File: src/rtl/ram_arbiter.sv
// Two-master round-robin arbiter in front of a single RAM device port.
// Each access runs as a fixed arbitrate / issue / respond sequence.

package pkg_ram;
   parameter int unsigned RAM_ADDRW = 32;
   typedef enum logic [1:0] {RAM_NOP = 2'd0, RAM_FETCH = 2'd1, RAM_STORE = 2'd2} ram_op_t;
   typedef enum logic [1:0] {RAM_BYTE, RAM_HALF, RAM_WORD, RAM_LONG} ram_size_t;
endpackage

module ram_arbiter #(
   parameter int unsigned ADDRW = pkg_ram::RAM_ADDRW,
   parameter int unsigned DATAW = 64
) (
   input  logic                clk,
   input  logic                rst,
   input  logic                m0_req,
   input  pkg_ram::ram_op_t    m0_op,
   input  pkg_ram::ram_size_t  m0_size,
   input  logic [ADDRW-1:0]    m0_addr,
   input  logic [DATAW-1:0]    m0_data_in,
   output logic                m0_gnt,
   output logic                m0_valid,
   output logic [DATAW-1:0]    m0_data_out,
   input  logic                m1_req,
   input  pkg_ram::ram_op_t    m1_op,
   input  pkg_ram::ram_size_t  m1_size,
   input  logic [ADDRW-1:0]    m1_addr,
   input  logic [DATAW-1:0]    m1_data_in,
   output logic                m1_gnt,
   output logic                m1_valid,
   output logic [DATAW-1:0]    m1_data_out,
   output pkg_ram::ram_op_t    ram_op,
   output pkg_ram::ram_size_t  ram_size,
   output logic [ADDRW-1:0]    ram_addr,
   output logic [DATAW-1:0]    ram_data_in,
   input  logic [DATAW-1:0]    ram_data_out
);
   import pkg_ram::*;

   typedef enum logic [1:0] {StArb, StIssue, StResp} state_t;

   state_t            state_q;
   logic              last_gnt_q;
   logic              owner_q;
   ram_op_t           op_q;
   ram_size_t         size_q;
   logic [ADDRW-1:0]  addr_q;
   logic [DATAW-1:0]  wdata_q;
   logic [DATAW-1:0]  m0_rdata_q;
   logic [DATAW-1:0]  m1_rdata_q;

   logic elig0, elig1, any_elig, win1, resp_fetch;

   always_comb begin
      elig0    = m0_req && (m0_op != RAM_NOP);
      elig1    = m1_req && (m1_op != RAM_NOP);
      any_elig = elig0 || elig1;
      // On a tie the master that did not win last time goes next.
      win1     = elig1 && (!elig0 || !last_gnt_q);
   end

   assign resp_fetch  = (state_q == StResp) && (op_q == RAM_FETCH);

   assign m0_gnt      = (state_q == StArb) && elig0 && !win1;
   assign m1_gnt      = (state_q == StArb) && win1;
   assign m0_valid    = (state_q == StResp) && !owner_q;
   assign m1_valid    = (state_q == StResp) && owner_q;
   assign m0_data_out = (resp_fetch && !owner_q) ? ram_data_out : m0_rdata_q;
   assign m1_data_out = (resp_fetch && owner_q) ? ram_data_out : m1_rdata_q;

   assign ram_op      = (state_q == StIssue) ? op_q : RAM_NOP;
   assign ram_size    = size_q;
   assign ram_addr    = addr_q;
   assign ram_data_in = ((state_q == StIssue) && (op_q == RAM_STORE)) ? wdata_q : '0;

   always_ff @(posedge clk) begin
      if (rst) begin
         state_q    <= StArb;
         last_gnt_q <= 1'b1;
         owner_q    <= 1'b0;
         op_q       <= RAM_NOP;
         size_q     <= RAM_BYTE;
         addr_q     <= '0;
         wdata_q    <= '0;
         m0_rdata_q <= '0;
         m1_rdata_q <= '0;
      end else begin
         unique case (state_q)
            StArb: begin
               if (any_elig) begin
                  owner_q    <= win1;
                  last_gnt_q <= win1;
                  op_q       <= win1 ? m1_op : m0_op;
                  size_q     <= win1 ? m1_size : m0_size;
                  addr_q     <= win1 ? m1_addr : m0_addr;
                  wdata_q    <= win1 ? m1_data_in : m0_data_in;
                  state_q    <= StIssue;
               end
            end
            StIssue: state_q <= StResp;
            StResp: begin
               if (op_q == RAM_FETCH) begin
                  if (owner_q) m1_rdata_q <= ram_data_out;
                  else         m0_rdata_q <= ram_data_out;
               end
               state_q <= StArb;
            end
            default: state_q <= StArb;
         endcase
      end
   end

endmodule
File: config.mk
export PLATFORM = asap7
export DESIGN_NAME = ram_arbiter
export DESIGN_NICKNAME = d
export VERILOG_FILES = /design/src/rtl/ram_arbiter.sv
export SDC_FILE = /design/constraint.sdc
export NUM_CORES = 1
export LEC_CHECK = 0
export BUFFER_PORTS_ARGS = -buffer_cell BUFx2_ASAP7_75t_R
export CORE_ASPECT_RATIO = 0.7
export CORE_MARGIN = 0.5
export CORE_UTILIZATION = 55
export CORNER = TC
export DETAILED_ROUTE_END_ITERATION = 10
export HOLD_SLACK_MARGIN = 6.0
export PLACE_DENSITY_LB_ADDON = 0.2
export SLEW_MARGIN = 10
export SYNTH_ARGS = -nofsm -noshare
export SYNTH_HDL_FRONTEND = slang
export SYNTH_SLANG_ARGS = --single-unit
File: constraint.sdc
# times in ps, capacitances in fF
create_clock -name clk -period 617 [get_ports clk]
set_input_delay 123.4 -clock clk [delete_from_list [all_inputs] [get_ports clk]]
set_output_delay 123.4 -clock clk [all_outputs]
set_load 2 [all_outputs]
==> impl_metrics.tcl, run 1 <==
set metrics [dict create \
    drive_gt1_share_pct 60.3 \
    tritoncts "done" \
    period_minus_slack_ps 591 \
    arrival_ps 468 \
    final_common_cell "BUFx2" \
    hp-start "rst" \
    rsz0062_at_grt "no" \
    violations "max-slew violations" \
    die-area_sq_um 347 \
    cp_max_fo 73 \
    wirelength_um 4110 \
    max_slew_margin_pct -6.19 \
    nets 1957 \
    crit_end "m1_data_out[60]" \
    drt_iter0_drc 432 \
    fillers 1603 \
    fmax_ghz 1.69 \
    synth_area_per_cell_sq_um 0.133 \
    vias 14000 \
    track_usage_pct 13.6 \
    routedWlPerCell_um 2.26 \
    drt-pass1-iter-count 4 \
    ys_async_sr_fraction_pct 0 \
    synthCells 1284 \
    drtAntennaViolNets 0 \
    synth_top_area_share_pct 39.7 \
    grt_max_degree 139 \
    p_per_area_mw_per_mm2 5120 \
    critPathMaxStageDelay_ps 96 \
    ctsResizeCount 0 \
    dp_cells 1768 \
    crit_slowest_cell "OR5x1" \
    initial_core_util_pct 55.8 \
    syn-num-nets 1552 \
    rr_endpoint "m1_rdata_q[60]$_SDFFE_PP0P_" \
    syn2layout_area_growth_pct 20.5 \
    cp.depth 6 \
    wl_m3_um 1710 \
    hp-class "input pin to flop" \
    syn_area_sq_um 170 \
    crit_chain "INVx2 > OR5x1 > BUFx10 > NAND2x1 > OA21x2 > BUFx2" \
    cp_top_family "simple AND/OR/NAND/NOR gates" \
    power.total_uw 1050 \
    grt_pass1_vias 12700 \
    die_h_um 15.7 \
    io_buffers 499 \
    synth-main-ff-cell "DFFHQNx1" \
    r2r-start "state_q[0]$_SDFFE_PP0P_" \
    postCtsHoldBufs 0 \
    startpoint "state_q[0]$_SDFFE_PP0P_" \
    n_antenna_cell 0 \
    hold_depth 2 \
    p_leak_uw 0.204 \
    cts_sinks 232 \
    ys_seq_elements 232 \
    drt_drc_violations_left 0 \
    setup-tns-final_ps 0 \
    clock_skew_ps 6.69 \
    row_count 54 \
    hold_violations 0 \
    worstMarginPinSlew_ps 340 \
    vias_per_cell 7.71 \
    grt_overflow_total 0 \
    worstPathRequired_ps 494 \
    clkSlewWorstSetupHoldPaths_ps 16 \
    post_cts.repair.setup_buffers 0 \
    synth_area_leaders "DFFHQNx1 (40%), OA211x2 (22%), NAND2x1 (12%)" \
    layoutNonFillerInstCount 1814 \
    final_core_util_pct 67.2 \
    maxCapViolations 0 \
    timing.final.crit_share_pct 95.8 \
    clk_latency_ps 98 \
    grt_pass1_wl_um 6230 \
    crit_type "flop to output port" \
    cts_buffer_depth 3 \
    start_kind "flop" \
    seq_area_frac_synth_pct 39.7 \
    r2r_slack_ps 248 \
    route.m4.wl_um 650 \
    worst-path-buf-inv 3 \
    place_congestion 0.585 \
    drv_slew 55 \
    yosys_warnings 1 \
    numCtsBuffers 27 \
    routedLengthm2_um 1460 \
    synth_largest_area_cell "DFFHQNx1" \
    rr_worst_depth 5 \
    status "finished, violations left" \
    die_w_um 22.0 \
    ir_worst_vdd_mv 2.02 \
    io_pins 500 \
    post-dp-hpwl_um 2920 \
    synthDistinctLibCells 20 \
    mostFrequentLayoutCells "BUFx2 (508), OA211x2 (328), DFFHQNx1 (231), NAND2x1 (229), OA21x2 (131)" \
    htreeDepth 1 \
    critPathCaptureType "output port" \
    coreArea_sq_um 305 \
    cts-root-buf "BUFx4" \
    final-setup-viol-count 0 \
]
logic make-up (layout without fill, tap and decap cells):
family          count (synthesis)  in the layout  synth area share [%]
compound gates                564            564                  35.8
simple gates                  306            306                  15.8
flops                         232            232                  39.7
buf+inv                       182            604                  8.72
Yosys cell counts (2+ instances only):
cell type,n
AND3x1,5
BUFx3,19
NAND2x1,229
BUFx6f,3
OAI21x1,3
AO21x1,101
OA211x2,328
BUFx12f,12
DFFHQNx1,232
NOR2x1,66
BUFx2,107
INVx1,40
OA21x2,131
OR5x1,2
layout make-up:
type	instances	area [sq um]	area share [%]
clock buffer	44	6.09	2.97
clock inverter	2	0.190	0.0923
multi-input combinational	870	87.9	42.8
tap	108	3.15	1.53
sequential	232	67.7	33.0
inverter	41	1.85	0.902
timing repair buffer	517	38.5	18.7
per-stage QoR:
| stage | setup slack (ps) | hold slack [ps] | instance area [sq um] |
|---|---|---|---|
| finish | 25.8 | 45.5 | 205 |
| global route | 25.3 | 39.8 | 205 |
| CTS | 57.9 | 41.6 | 205 |
| detailed placement | 165 | 76.3 | 199 |
| global placement | 170 | 74.6 | 199 |
| floorplan | 262 | 71.9 | 170 |
power breakdown:
group	switching, uW	internal, uW
sequential	20.9	487
combinational	101	107
clock	157	179
total	278	773
how the worst min path moves through the flow:
stage	end
2_1_floorplan	state_q[1]$_SDFFE_PP0P_
3_3_place_gp	state_q[1]$_SDFFE_PP0P_
3_5_place_dp	state_q[1]$_SDFFE_PP0P_
4_1_cts	state_q[0]$_SDFFE_PP0P_
5_1_grt	state_q[0]$_SDFFE_PP0P_
6_report	state_q[0]$_SDFFE_PP0P_
registers in the layout, summed over array words and instances (netlist names):
register and count:
last_gnt_q 1, ram_size 2, m1_rdata_q 64, op_q 2, state_q 2, ram_addr 32
owner_q 1, m0_rdata_q 64, wdata_q 64
layer usage:
metal	part of all wire (%)	track usage, %	up-vias
M1	-	-	5402
M2	36	31.7	7179
M3	42	23.3	1078
M4	16	7.55	334
M5	6.9	4.92	0
M6	0	0	0
M7	0	0	-
Note: power is estimated with default switching activity, not from simulation.
==> run 2: changes to the inputs <==
Settings changed: MAX_ROUTING_LAYER set to M5.
==> run 2 against run 1 <==
  * Via count shrank 0.20%
  * Power increased by 2.4%
  * Die area unchanged
  * Critical path depth unchanged
  * The flow still finishes with violations (max-slew violations)
==> impl_metrics.tcl, run 2 (synthesized netlist as in run 1, its figures left out) <==
set metrics [dict create \
    swShare_pct 26.1 \
    worstMarginPinSlew_ps 326 \
    max_slew_margin_pct -1.76 \
    grt_pass1_vias 12600 \
    vias_per_cell 7.68 \
    ir_worst_vdd_mv 2.18 \
    htreeDepth 1 \
    drive_gt1_share_pct 60.4 \
    syn2layout_area_growth_pct 21.0 \
    clockPowerShare_pct 33.6 \
    setup-tns-final_ps 0 \
    hp-class "input pin to flop" \
    worst-path-buf-inv 3 \
    wirelength_um 4120 \
    cts-root-buf "BUFx4" \
    drt_iter0_drc 548 \
    clkSlewWorstSetupHoldPaths_ps 17 \
    hold_violations 0 \
    nets 1957 \
    crit_type "flop to output port" \
    ctsResizeCount 0 \
    final_common_cell "BUFx2" \
    io_pins 500 \
    post-dp-hpwl_um 2920 \
    postCtsHoldBufs 0 \
    p_per_area_mw_per_mm2 5220 \
    n_antenna_cell 0 \
    mostFrequentLayoutCells "BUFx2 (510), OA211x2 (328), DFFHQNx1 (231), NAND2x1 (229), OA21x2 (131)" \
    die_w_um 22.0 \
    grt_pass1_wl_um 6250 \
    drt_drc_violations_left 0 \
    p_leak_uw 0.205 \
    p_sw_uw 281 \
    coreArea_sq_um 305 \
    drtAntennaViolNets 0 \
    crit_chain "INVx2 > OR5x2 > BUFx10 > NAND2x1 > OA21x2 > BUFx2" \
    row_count 54 \
    critPathMaxStageDelay_ps 86 \
    routedWlPerCell_um 2.27 \
    combPwrFrac_pct 19.3 \
    period_minus_slack_ps 616 \
    cts_buffer_depth 3 \
    drt-pass1-iter-count 4 \
    place_congestion 0.646 \
    clk_latency_ps 100 \
    cp_top_family "simple AND/OR/NAND/NOR gates" \
    fmax_ghz 1.62 \
    violations "max-slew violations" \
    crit_slowest_cell "OR5x2" \
    cts_sinks 232 \
    grt_overflow_total 0 \
    vias 14000 \
    r2r-start "state_q[0]$_SDFFE_PP0P_" \
    p_seq_share_pct 47.1 \
    start_kind "flop" \
    cp_max_fo 90 \
    post_cts.repair.setup_buffers 0 \
    arrival_ps 492 \
    track_usage_pct 17.9 \
    clock_skew_ps 7.73 \
    power.internal_uw 795 \
    io_buffers 499 \
    die-area_sq_um 347 \
    worstPathRequired_ps 494 \
    top_regs "m0_rdata_q x64, m1_rdata_q x64, wdata_q x64" \
    status "finished, violations left" \
    rsz0062_at_grt "no" \
    timing.final.crit_share_pct 99.8 \
    startpoint "state_q[0]$_SDFFE_PP0P_" \
    maxCapViolations 0 \
    hp-start "rst" \
    numCtsBuffers 27 \
    critPathCaptureType "output port" \
    power.total_uw 1080 \
    grt_max_degree 141 \
    initial_core_util_pct 55.8 \
    tritoncts "done" \
    final-setup-viol-count 0 \
    die_h_um 15.7 \
    drv_slew 16 \
]
[run 2: changes by cell type in the layout (fill, tap and decap cells not counted)]
cell    delta
BUFx6f     -2
OR5x2      +1
BUFx4f     -2
BUFx2      +2
OR5x1      -1
BUFx10     +6
INVx3      +1
INVx6      -1
[run 2: worst paths after layout]
kind,end,cells past startpoint,slack [ps]
max,m0_data_out[12],6,1
min,state_q[0]$_SDFFE_PP0P_,2,41
max reg2reg,m0_rdata_q[12]$_SDFFE_PP0P_,5,225
min reg2reg,state_q[1]$_SDFFE_PP0P_,1,77
[run 2: layer usage]
layer  vias to the layer above  wire, um  global-route usage, %
M3                        1146      1730                   23.7
M1                        5406         -                      -
M5                           0       260                   4.48
M6                           0         0                      -
M4                         322       645                   7.45
M2                        7091      1490                   32.6
M7                           -         0                      -
[run 2: per-stage QoR]
stage | utilization [%] | worst slack [ps] | area (sq um) | cells | hold WS, ps
after floorplan | - | 262 | 170 | 1284 | 71.9
after global placement | 65.2 | 156 | 199 | 1768 | 74.4
after detailed placement | 65.2 | 153 | 199 | 1768 | 76.3
after CTS | 67.5 | 44.5 | 206 | 1818 | 37.9
after global routing | 67.5 | 5.04 | 206 | 1818 | 34.0
final | 67.5 | 1.27 | 206 | 1818 | 41.0
[run 2: worst register-to-register path: stages, from the launching register on]
cell	delay (ps)
DFFHQNx1	70
INVx2	19
OR5x2	86
BUFx10	48
NAND2x1	118
OA211x2	36
[run 2: area by class of cell]
cell class                 instances  area (sq um)
sequential                       232          67.7
clock buffer                      48          6.82
multi-input combinational        870          87.9
clock inverter                     2         0.146
inverter                          41          1.85
tap                              108          3.15
fill                            1605          99.3
timing repair buffer             517          38.6
[run 2: power groups by stage]
stage	clock network, uW	logic [uW]	registers [uW]
finish	362	207	507
global route	379	217	508
CTS	364	207	508
detailed placement	0	206	522
global placement	0	205	522
floorplan	0	151	520
==> run 3: changes to the inputs <==
Settings changed: CORE_ASPECT_RATIO 0.7 to 2.
==> run 3 against run 2 <==
  * Routed wire length shrank 1.7%
  * Critical path type unchanged
  * Combinational power about the same
  * Fmax grew 8.9%
  * Worst setup slack better by 51 ps
  * Count of clock-buffer cells in the layout down 29
  * Via count down 1.0%
  * Critical endpoint is now m1_data_out[53]
  * Largest power group unchanged
  * Final cell count rose by 3.0%
  * Power is 6.0% lower
  * The flow now finishes without violations
  * Register-to-register slack improved by 30 ps
  * Sequential share of layout area decreased by 0.21 points
==> impl_metrics.tcl, run 3 (synthesized netlist as in run 1, its figures left out) <==
set metrics [dict create \
    routedWlPerCell_um 2.17 \
    tritoncts "done" \
    max_slew_margin_pct 14.0 \
    wirelength_um 4050 \
    io_buffers 499 \
    mostFrequentLayoutCells "BUFx2 (502), OA211x2 (328), DFFHQNx1 (231), NAND2x1 (229), OA21x2 (131)" \
    post-dp-hpwl_um 3000 \
    die_h_um 25.9 \
    rr_endpoint "m1_rdata_q[56]$_SDFFE_PP0P_" \
    timing.final.crit_share_pct 91.6 \
    crit_type "flop to output port" \
    setup-tns-final_ps 0 \
    clkSlewWorstSetupHoldPaths_ps 18 \
    cp_max_fo 36 \
    cts_sinks 232 \
    dp_cells 1850 \
    grt_util_m2_pct 32.1 \
    drive_gt1_share_pct 59.8 \
    maxCapViolations 0 \
    die_w_um 13.4 \
    ir_worst_vdd_mv 2.01 \
    grt_pass1_wl_um 6200 \
    layoutNonFillerInstCount 1872 \
    hold_violations 0 \
    fillers 1583 \
    grt_pass1_vias 12400 \
    arrival_ps 442 \
    die-area_sq_um 348 \
    top_regs "m0_rdata_q x64, m1_rdata_q x64, wdata_q x64" \
    cts-root-buf "BUFx8" \
    syn2layout_area_growth_pct 21.8 \
    vias 13800 \
    p_leak_uw 0.206 \
    worst_slack_ps 51.8 \
    htreeDepth 1 \
    numCtsBuffers 13 \
    n_antenna_cell 0 \
    drt_drc_violations_left 0 \
    critPathCaptureType "output port" \
    start_kind "flop" \
    busiest_layer "M2" \
    cts_buffer_depth 3 \
    row_count 92 \
    drt-pass1-iter-count 5 \
    initial_core_util_pct 55.5 \
    place_congestion 0.665 \
    grt_max_degree 161 \
    postCtsHoldBufs 0 \
    fmax_ghz 1.77 \
    grt_overflow_total 0 \
    clock_skew_ps 5.63 \
    final_core_util_pct 67.5 \
    holdPathEnd "state_q[0]$_SDFFE_PP0P_" \
    vias_per_cell 7.38 \
    drtAntennaViolNets 0 \
    hold_depth 2 \
    p_per_area_mw_per_mm2 4880 \
    hp-start "rst" \
    r2r-start "state_q[0]$_SDFFE_PP0P_" \
    hp-class "input pin to flop" \
    grt_use_m4_pct 6.47 \
    final-setup-viol-count 0 \
    ctsResizeCount 0 \
    m3_usage_pct 24.4 \
    worstMarginPinSlew_ps 275 \
    coreArea_sq_um 307 \
    post_cts.repair.setup_buffers 0 \
    drv_slew 0 \
    pre_cts_ws_ps 141 \
    rr_worst_depth 5 \
    final_common_cell "BUFx2" \
    rsz0062_at_grt "no" \
    period_minus_slack_ps 565 \
    drt_iter0_drc 456 \
    clk_latency_ps 79 \
    worstPathRequired_ps 494 \
    r2r_slack_ps 255 \
    nets 1951 \
    track_usage_pct 17.5 \
    startpoint "state_q[0]$_SDFFE_PP0P_" \
    io_pins 500 \
    status "complete, no violations" \
    holdWs_ps 63.5 \
]
run 3: routing by layer:
layer,routed length (um),vias to the layer above,share of wire (%)
M7,0,-,0
M6,0,0,0
M4,603,194,15
M2,1500,7157,37
M1,-,5378,-
M3,1810,1092,45
M5,146,0,3.6
run 3: worst max path at each step:
stage,end,cells after the start
global route,m1_data_out[5],6
finish,m1_data_out[53],6
CTS,m1_data_out[2],6
floorplan,m0_data_out[10],6
global placement,m1_data_out[2],6
detailed placement,m1_data_out[5],6
run 3: power breakdown:
group	switching [uW]	internal (uW)	total [uW]	leakage [uW]
clock	148	148	296	0.00686
combinational	100	107	208	0.147
sequential	22.4	486	508	0.0516
run 3: final cells by class:
type                            count  area [sq um]  area share [%]
Clock inverter                      1         0.408           0.197
Multi-Input combinational cell    870          87.9            42.4
Inverter                           41          1.85           0.893
Sequential cell                   232          67.7            32.6
Clock buffer                       19          4.39            2.12
Timing Repair Buffer              525          39.9            19.2
Tap cell                          184          5.37            2.59
run 3: metrics by stage:
| stage | instance area, sq um | total power (uW) |
|---|---|---|
| floorplan | 170 | 671 |
| finish | 207 | 1010 |
| CTS | 207 | 1010 |
| detailed placement | 202 | 727 |
| global placement | 202 | 725 |
| global route | 207 | 1040 |
run 3: critical path, cell delays in order (launching register included):
cell and delay [ps]:
DFFHQNx1 70, INVx2 20, OR5x1 121, BUFx6f 57, NAND2x1 27, OA21x2 25
BUFx2 21
